--- src/rtl/dla_cfg_regfile_if.sv ---
// Host register bus between the config initiator and the DLA register file.
// Latency: reads return one cycle after the strobe; writes take effect at the strobe edge.
// Backpressure: none; one write and one read may be issued every cycle.
interface dla_cfg_regfile_if #(
    parameter int DATA_W = 32,
    parameter int ADDR_W = 32
);
    logic [ADDR_W-1:0] reg_addr_wr;
    logic [DATA_W-1:0] reg_data_wr;
    logic              reg_en_wr;
    logic [ADDR_W-1:0] reg_addr_rd;
    logic              reg_en_rd;
    logic [DATA_W-1:0] reg_data_rd;
    logic              reg_rd_valid;

    modport master (
        output reg_addr_wr, reg_data_wr, reg_en_wr, reg_addr_rd, reg_en_rd,
        input  reg_data_rd, reg_rd_valid
    );

    modport slave (
        input  reg_addr_wr, reg_data_wr, reg_en_wr, reg_addr_rd, reg_en_rd,
        output reg_data_rd, reg_rd_valid
    );
endinterface

--- src/rtl/dla_cfg_regfile.sv ---
// DLA layer configuration register file: host decode, cfg outputs, sheet-gen start/busy/finish tracking.
// Latency: cfg outputs update the cycle after a write; read data/valid one cycle after reg_en_rd.
// Backpressure: none; illegal or rejected accesses are dropped and counted in a saturating err_cnt.
module dla_cfg_regfile #(
    parameter int DATA_W = 32,
    parameter int ADDR_W = 32,
    parameter int ERR_W  = 8
) (
    input  logic                clock,
    input  logic                rst_n,
    dla_cfg_regfile_if.slave    bus,
    input  logic                sheet_gen_done,
    output logic                sheet_gen_start,
    output logic                cfg_busy,
    output logic [7:0]          cfg_kernel_size,
    output logic [7:0]          cfg_stride,
    output logic [7:0]          cfg_pad_size,
    output logic [7:0]          cfg_pool_size,
    output logic [15:0]         cfg_ifmap_length,
    output logic [31:0]         cfg_ifmap_size,
    output logic [31:0]         cfg_ofmap_size,
    output logic [63:0]         cfg_tile_length,
    output logic [63:0]         cfg_tile_height,
    output logic [31:0]         cfg_tile_number
);

    localparam int NCFG = 26;
    localparam logic [ADDR_W-1:0] A_INIT   = ADDR_W'(32'h1b);
    localparam logic [ADDR_W-1:0] A_START  = ADDR_W'(32'h1c);
    localparam logic [ADDR_W-1:0] A_FINISH = ADDR_W'(32'h1d);
    localparam logic [ADDR_W-1:0] A_STATUS = ADDR_W'(32'h1e);
    localparam logic [ERR_W+1:0]  ERR_MAX  = {2'b00, {ERR_W{1'b1}}};

    logic [DATA_W-1:0] cfg_q [1:NCFG];
    logic              init_q, init_d;
    logic              start_q, start_d;
    logic              busy_q, busy_d;
    logic              finish_q, finish_d;
    logic              pulse_q, pulse_d;
    logic [ERR_W-1:0]  err_q, err_d;
    logic [DATA_W-1:0] rd_data_q, rd_data_d;
    logic              rd_vld_q, rd_vld_d;

    logic              wr_is_cfg, wr_cfg_ok, wr_cfg_err;
    logic              wr_init, init_set, init_err;
    logic              wr_start, start_rise, start_ok, start_err;
    logic              wr_bad, done_ok, done_err, rd_err;
    logic              rd_hit;
    logic [DATA_W-1:0] rd_mux;
    logic [ERR_W+1:0]  err_sum;

    // Write/done decode; every decision uses pre-edge state so simultaneous events stay independent.
    always_comb begin
        wr_is_cfg  = bus.reg_en_wr && (bus.reg_addr_wr >= ADDR_W'(1)) && (bus.reg_addr_wr <= ADDR_W'(NCFG));
        // While REG_INIT holds the block, config writes vanish without counting as errors.
        wr_cfg_ok  = wr_is_cfg && !init_q && !busy_q;
        wr_cfg_err = wr_is_cfg && !init_q && busy_q;
        wr_init    = bus.reg_en_wr && (bus.reg_addr_wr == A_INIT);
        init_set   = wr_init && bus.reg_data_wr[0] && !busy_q;
        init_err   = wr_init && bus.reg_data_wr[0] && busy_q;
        wr_start   = bus.reg_en_wr && (bus.reg_addr_wr == A_START);
        start_rise = wr_start && bus.reg_data_wr[0] && !start_q;
        start_ok   = start_rise && !busy_q && !init_q;
        start_err  = start_rise && (busy_q || init_q);
        wr_bad     = bus.reg_en_wr && !wr_is_cfg && !wr_init && !wr_start;
        done_ok    = sheet_gen_done && busy_q;
        done_err   = sheet_gen_done && !busy_q;
    end

    // Read mux over config storage and the control/status words.
    always_comb begin
        rd_mux = '0;
        rd_hit = 1'b0;
        for (int i = 1; i <= NCFG; i++) begin
            if (bus.reg_addr_rd == ADDR_W'(i)) begin
                rd_mux = cfg_q[i];
                rd_hit = 1'b1;
            end
        end
        if (bus.reg_addr_rd == A_INIT) begin
            rd_mux = {{(DATA_W-1){1'b0}}, init_q};
            rd_hit = 1'b1;
        end
        if (bus.reg_addr_rd == A_START) begin
            rd_mux = {{(DATA_W-1){1'b0}}, start_q};
            rd_hit = 1'b1;
        end
        if (bus.reg_addr_rd == A_FINISH) begin
            rd_mux = {{(DATA_W-1){1'b0}}, finish_q};
            rd_hit = 1'b1;
        end
        if (bus.reg_addr_rd == A_STATUS) begin
            rd_mux = {{(DATA_W-16-ERR_W){1'b0}}, err_q, 6'b0, finish_q, busy_q};
            rd_hit = 1'b1;
        end
        rd_err = bus.reg_en_rd && !rd_hit;
    end

    // Next-state for control bits, error counter and read port.
    always_comb begin
        init_d = init_q;
        if (wr_init && !init_err) init_d = bus.reg_data_wr[0];

        // The stored start bit follows the host even when the start itself is rejected.
        start_d = wr_start ? bus.reg_data_wr[0] : start_q;

        busy_d = busy_q;
        if (start_ok)     busy_d = 1'b1;
        else if (done_ok) busy_d = 1'b0;

        finish_d = finish_q;
        if (start_ok || init_set) finish_d = 1'b0;
        else if (done_ok)         finish_d = 1'b1;

        pulse_d = start_ok;

        // At most one write error plus done and read errors can land in one cycle.
        err_sum = {2'b00, err_q}
                + (ERR_W+2)'(wr_cfg_err | init_err | start_err | wr_bad)
                + (ERR_W+2)'(done_err)
                + (ERR_W+2)'(rd_err);
        if (init_set)               err_d = '0;
        else if (err_sum > ERR_MAX) err_d = {ERR_W{1'b1}};
        else                        err_d = err_sum[ERR_W-1:0];

        rd_vld_d  = bus.reg_en_rd;
        rd_data_d = bus.reg_en_rd ? rd_mux : rd_data_q;
    end

    // Config storage: host writes when released and idle, bulk clear on accepted REG_INIT.
    always_ff @(posedge clock or negedge rst_n) begin
        if (!rst_n) begin
            for (int i = 1; i <= NCFG; i++) cfg_q[i] <= '0;
        end else begin
            for (int i = 1; i <= NCFG; i++) begin
                if (init_set)
                    cfg_q[i] <= '0;
                else if (wr_cfg_ok && (bus.reg_addr_wr == ADDR_W'(i)))
                    cfg_q[i] <= bus.reg_data_wr;
            end
        end
    end

    // Control/status state and the registered read port.
    always_ff @(posedge clock or negedge rst_n) begin
        if (!rst_n) begin
            init_q    <= 1'b0;
            start_q   <= 1'b0;
            busy_q    <= 1'b0;
            finish_q  <= 1'b0;
            pulse_q   <= 1'b0;
            err_q     <= '0;
            rd_data_q <= '0;
            rd_vld_q  <= 1'b0;
        end else begin
            init_q    <= init_d;
            start_q   <= start_d;
            busy_q    <= busy_d;
            finish_q  <= finish_d;
            pulse_q   <= pulse_d;
            err_q     <= err_d;
            rd_data_q <= rd_data_d;
            rd_vld_q  <= rd_vld_d;
        end
    end

    assign bus.reg_data_rd  = rd_data_q;
    assign bus.reg_rd_valid = rd_vld_q;
    assign sheet_gen_start  = pulse_q;
    assign cfg_busy         = busy_q;

    assign cfg_kernel_size  = cfg_q[1][7:0];
    assign cfg_stride       = cfg_q[2][7:0];
    assign cfg_pad_size     = cfg_q[3][7:0];
    assign cfg_pool_size    = cfg_q[4][7:0];
    assign cfg_ifmap_length = cfg_q[7][15:0];
    assign cfg_ifmap_size   = cfg_q[8][31:0];
    assign cfg_ofmap_size   = cfg_q[9][31:0];
    assign cfg_tile_length  = {cfg_q[18][15:0], cfg_q[17][15:0], cfg_q[16][15:0], cfg_q[15][15:0]};
    assign cfg_tile_height  = {cfg_q[22][15:0], cfg_q[21][15:0], cfg_q[20][15:0], cfg_q[19][15:0]};
    assign cfg_tile_number  = {cfg_q[26][7:0], cfg_q[25][7:0], cfg_q[24][7:0], cfg_q[23][7:0]};

endmodule
--- src/flat_wrapper.sv ---
// flat-port wrapper written by rule: the top's interface ports become plain ports
module dla_cfg_regfile_flat 
#(
    parameter int DATA_W = 32,
    parameter int ADDR_W = 32,
    parameter int ERR_W  = 8
)
  (clock, rst_n, sheet_gen_done, sheet_gen_start, cfg_busy, cfg_kernel_size, cfg_stride, cfg_pad_size, cfg_pool_size, cfg_ifmap_length, cfg_ifmap_size, cfg_ofmap_size, cfg_tile_length, cfg_tile_height, cfg_tile_number, bus_reg_addr_wr, bus_reg_data_wr, bus_reg_en_wr, bus_reg_addr_rd, bus_reg_en_rd, bus_reg_data_rd, bus_reg_rd_valid);
  dla_cfg_regfile_if #(.DATA_W(DATA_W), .ADDR_W(ADDR_W)) bus_i ();
  input  logic clock;
  input  logic rst_n;
  input  logic sheet_gen_done;
  output logic sheet_gen_start;
  output logic cfg_busy;
  output logic [7:0] cfg_kernel_size;
  output logic [7:0] cfg_stride;
  output logic [7:0] cfg_pad_size;
  output logic [7:0] cfg_pool_size;
  output logic [15:0] cfg_ifmap_length;
  output logic [31:0] cfg_ifmap_size;
  output logic [31:0] cfg_ofmap_size;
  output logic [63:0] cfg_tile_length;
  output logic [63:0] cfg_tile_height;
  output logic [31:0] cfg_tile_number;
  input wire logic [$bits(bus_i.reg_addr_wr)-1:0] bus_reg_addr_wr;
  input wire logic [$bits(bus_i.reg_data_wr)-1:0] bus_reg_data_wr;
  input wire logic [$bits(bus_i.reg_en_wr)-1:0] bus_reg_en_wr;
  input wire logic [$bits(bus_i.reg_addr_rd)-1:0] bus_reg_addr_rd;
  input wire logic [$bits(bus_i.reg_en_rd)-1:0] bus_reg_en_rd;
  output wire logic [$bits(bus_i.reg_data_rd)-1:0] bus_reg_data_rd;
  output wire logic [$bits(bus_i.reg_rd_valid)-1:0] bus_reg_rd_valid;
  assign bus_i.reg_addr_wr = bus_reg_addr_wr;
  assign bus_i.reg_data_wr = bus_reg_data_wr;
  assign bus_i.reg_en_wr = bus_reg_en_wr;
  assign bus_i.reg_addr_rd = bus_reg_addr_rd;
  assign bus_i.reg_en_rd = bus_reg_en_rd;
  assign bus_reg_data_rd = bus_i.reg_data_rd;
  assign bus_reg_rd_valid = bus_i.reg_rd_valid;
  dla_cfg_regfile #(.DATA_W(DATA_W), .ADDR_W(ADDR_W), .ERR_W(ERR_W)) u_core (.clock(clock), .rst_n(rst_n), .bus(bus_i), .sheet_gen_done(sheet_gen_done), .sheet_gen_start(sheet_gen_start), .cfg_busy(cfg_busy), .cfg_kernel_size(cfg_kernel_size), .cfg_stride(cfg_stride), .cfg_pad_size(cfg_pad_size), .cfg_pool_size(cfg_pool_size), .cfg_ifmap_length(cfg_ifmap_length), .cfg_ifmap_size(cfg_ifmap_size), .cfg_ofmap_size(cfg_ofmap_size), .cfg_tile_length(cfg_tile_length), .cfg_tile_height(cfg_tile_height), .cfg_tile_number(cfg_tile_number));
endmodule
--- config.mk ---
export PLATFORM = ihp-sg13g2
export DESIGN_NAME = dla_cfg_regfile_flat
export DESIGN_NICKNAME = d
export VERILOG_FILES = /design/src/rtl/dla_cfg_regfile_if.sv /design/src/rtl/dla_cfg_regfile.sv /design/src/flat_wrapper.sv
export SDC_FILE = /design/constraint.sdc
export NUM_CORES = 2
export LEC_CHECK = 0
export BUFFER_PORTS_ARGS = -buffer_cell sg13g2_buf_4
export CAP_MARGIN = 40
export CORE_MARGIN = 30
export CORE_UTILIZATION = 60
export DETAILED_ROUTE_END_ITERATION = 7
export GPL_TIMING_DRIVEN = 0
export PLACE_DENSITY_LB_ADDON = 0.08
export SLEW_MARGIN = 10
export SYNTH_ARGS = -nofsm -noshare
export SYNTH_HDL_FRONTEND = slang
export SYNTH_SLANG_ARGS = --single-unit
--- constraint.sdc ---
create_clock -name clock -period 1.89 [get_ports clock]
set_input_delay 0.189 -clock clock [delete_from_list [all_inputs] [get_ports clock]]
set_output_delay 0.189 -clock clock [all_outputs]
set_load 0.02 [all_outputs]
==> impl_metrics.py <==
metrics = {
    "outcome": {
        "status": "complete, but fails checks",
        "violations": "fanout limit, setup timing",
    },
    "sta": {
        "slew_headroom_pct": 78.9,
        "finalMaxSlewViolations": 0,
        "setup_violations": 222,
        "drv_fanout": 1,
        "worst_slack_ns": -0.186,
        "finalCritPeriodShare_pct": 110,
        "max_freq_mhz": 482,
        "clock_skew_ns": 0.0111,
        "hold_violations": 0,
        "period_needed_ns": 2.08,
        "whs_ns": 0.113,
        "worst_slew_pin_slew_ns": 0.530,
    },
    "routing": {
        "vias": 52400,
        "post_drt_wl_per_cell_um": 62.2,
        "remaining_drc_errors": 0,
        "first_pass_iters": 5,
        "vias_per_cell": 8.32,
        "drt_iter0_drc": 8115,
        "routed_wl_mm": 392,
        "ant_nets": 0,
    },
    "clock_network": {
        "cts_tree": "built",
        "cts.path.max_buffers": 3,
        "worstSkewPairLatency_ns": 0.37,
        "path_clk_slew_ns": 0.03,
        "numCtsBuffers": 127,
        "cts_sinks": 878,
        "cts_root_buffer": "buf_16",
        "h-tree-depth": 4,
    },
    "critical_path": {
        "setup.worst_path.start": "bus_reg_en_rd",
        "r2r_slack_ns": -0.01,
        "slowest_stage": "nand4_1",
        "r2r-end": "u_core.cfg_q[681]",
        "crit_buf_inv": 6,
        "arrival_ns": 2.30,
        "crit_end": "u_core.bus.reg_data_rd[25]",
        "path_delay_family": "buffers and inverters",
        "worstPathMaxFanout": 8,
        "reg2reg_depth": 10,
        "crit_path_start_kind": "input port",
        "cp.depth": 10,
        "end_kind": "flop",
        "slowest_delay_ns": 0.43,
        "crit_chain": "buf_4 > inv_1 > buf_1 > buf_2 > buf_1 > buf_2 > a21oi_1 > nand4_1 > nor4_2 > a21oi_1",
        "required_ns": 2.12,
        "rr_startpoint": "u_core.cfg_busy",
        "critPathKind": "in -> reg",
    },
    "grt": {
        "grt_usage_pct": 26.4,
        "grt_pass1_vias": 47000,
        "overflow": 0,
        "antenna_found_initial": 0,
        "grt_max_degree": 17,
        "grt_pass1_wl_mm": 502,
    },
    "synth": {
        "ys.warnings.count": 1,
        "synth_nets": 5267,
        "ys_types": 34,
        "synthCells": 5166,
        "synth_flop_cell": "dfrbpq_1",
        "synth-seq-area-share_pct": 52.0,
        "syn_avg_cell_area_sq_um": 16.0,
        "ys_seq_elements": 878,
        "syn_area_sq_um": 82800,
    },
    "hold_path": {
        "holdCritPathClass": "in -> reg",
        "hold_depth": 3,
    },
    "cells_and_area": {
        "drive_gt1_share_pct": 24.3,
        "diodes": 0,
        "nNetsFinal": 6397,
        "finish.instance_area_sq_um": 101000,
        "areaGrowthSynthToFinish_pct": 22.4,
    },
    "pwr": {
        "ir_worst_vdd_mv": 27.4,
        "power.leakage_nw": 3070,
        "power_density_nw_per_um2": 420,
    },
    "placed_design": {
        "io_buffers": 367,
        "gp_congestion": 0.649,
        "place.detailed.hpwl_mm": 313,
        "place_area_sq_um": 92600,
    },
    "floorplan": {
        "die_area_sq_um": 186000,
        "ioPinCount": 408,
        "start_util_pct": 60.2,
        "die_w_um": 431,
        "taps": 0,
        "core_area_sq_um": 137000,
        "placementRows": 98,
        "die_h_um": 431,
    },
    "flow_run": {
        "max_cap_violations": 0,
    },
}
report_power, final:
| group | switching [mW] | total (mW) | internal, mW |
|---|---|---|---|
| Sequential | 0.0315 | 25.3 | 25.2 |
| Combinational | 1.13 | 1.57 | 0.436 |
| Clock | 5.80 | 15.7 | 9.91 |
repair_timing:
| item | CTS | global route |
|---|---|---|
| endpoints found under the setup margin | 815 | 779 |
| hold buffers | 2 | 0 |
| pin swaps | 19 | 15 |
| setup buffers | 15 | 5 |
| gates resized for setup | 514 | 112 |
| endpoints found under the hold margin | 3 | 0 |
registers in the layout, summed over array words and instances (netlist names):
register and flops:
u_core.cfg_q 560, u_core.cfg_tile_height 64, u_core.cfg_tile_length 64, u_core.bus.reg_data_rd 32
u_core.cfg_ifmap_size 32, u_core.cfg_ofmap_size 32, u_core.cfg_tile_number 32, u_core.cfg_ifmap_length 16
u_core.cfg_kernel_size 8, u_core.cfg_pad_size 8, u_core.cfg_pool_size 8, u_core.cfg_stride 8
u_core.err_q 8, u_core.bus.reg_rd_valid 1, u_core.cfg_busy 1, u_core.finish_q 1
u_core.init_q 1, u_core.sheet_gen_start 1, u_core.start_q 1
per-layer routing:
| metal | vias to the layer above | global-route usage (%) | wire length [um] |
|---|---|---|---|
| Metal1 | 20400 | - | - |
| Metal2 | 24200 | 48.4 | 123000 |
| Metal3 | 6406 | 39.3 | 157000 |
| Metal4 | 1358 | 14.8 | 85800 |
| Metal5 | - | 4.83 | 26100 |
stage by stage:
step                      util (%)  cells  total power, mW  setup TNS, ns  setup WS (ns)
after floorplan                  -   5166             26.0              0          0.308
after global placement        64.1   5533             27.2       -3542.21          -4.38
after detailed placement      67.3   6151             26.9        -535.13          -1.30
after CTS                     73.2   6295             42.1              0        0.00221
after global routing          73.7   6297             42.8        -0.0635        -0.0425
final                         73.7   6297             42.5          -6.09         -0.186
final cells by class:
class,instances,area (sq um)
multi-input cells,3379,31000
clock buffers,129,5850
clock inverters,1,7.26
flip-flops and latches,878,43000
inverters,46,252
repair buffers,1007,11900
fillers,6064,36200
plain buffers,857,9190
cell usage in the layout, fill, tap and decap left out, types with 18 or more instances in the layout:
cell type  Yosys  layout
nor4_2         8      27
nor4_1        37      18
nor3_2        13      19
buf_8         57     131
nand2_2      121     123
nand2_1     1148    1146
buf_4         77     587
inv_1         46      45
o21ai_1      393     393
nand4_1      103     103
nor2_1        30      30
nor3_1        32      26
a22oi_1      398     398
buf_1        440     767
nand2b_1     106     106
buf_2        276     363
a21oi_2      120     122
dfrbpq_1     878     876
buf_16        13     143
a21oi_1      783     781
Yosys cell counts (5+ instances only):
library cell,n,area share [%]
and3_1,5,0.077
nand2_2,121,1.6
dfrbpq_1,878,52
a22oi_1,398,5.2
nor3_1,32,0.35
nor2b_1,12,0.13
and2_1,11,0.12
nor4_2,8,0.21
a21oi_2,120,2.1
buf_8,57,1.6
nand2_1,1148,10
nor2_2,8,0.11
nand2b_1,106,1.2
buf_2,276,3.0
a21oi_1,783,8.6
inv_1,46,0.30
nand4_1,103,1.4
or2_1,8,0.088
nor4_1,37,0.49
buf_1,440,3.9
o21ai_1,393,4.3
nand3_1,14,0.15
buf_16,13,0.71
or3_1,5,0.077
nor2_1,30,0.26
nor3_2,13,0.26
buf_4,77,1.4
cell families after synthesis:
| kind of cell | share of synthesized area (%) |
|---|---|
| AO/OA/AOI/OAI | 20.3 |
| XOR/XNOR | 0.0702 |
| buffers and inverters | 10.9 |
| flip-flops | 52.0 |
| multiplexers | 0.0877 |
| AND/OR/NAND/NOR | 16.6 |
how the worst min path moves through the flow:
stage          slack (ns)                 from                         end
2_1_floorplan        0.22        bus_reg_en_rd     u_core.bus.reg_rd_valid
3_3_place_gp         0.28     u_core.cfg_q[31]            u_core.cfg_q[31]
3_5_place_dp         0.29        bus_reg_en_rd     u_core.bus.reg_rd_valid
4_1_cts              0.04  bus_reg_data_wr[11]  u_core.cfg_tile_height[59]
5_1_grt              0.05  bus_reg_data_wr[11]  u_core.cfg_tile_height[59]
6_report             0.11  bus_reg_data_wr[24]           u_core.cfg_q[120]
worst register-to-register path, stage by stage, from the launching register on:
cell and delay, ns:
dfrbpq_2 0.22, or2_2 0.17, nor4_2 0.21, nand3_1 0.15, buf_4 0.16, nor2_1 0.07
buf_2 0.17, buf_8 0.12, buf_1 0.23, nand2_1 0.13, a21oi_1 0.12
Note: power is estimated with default switching activity, not from simulation.
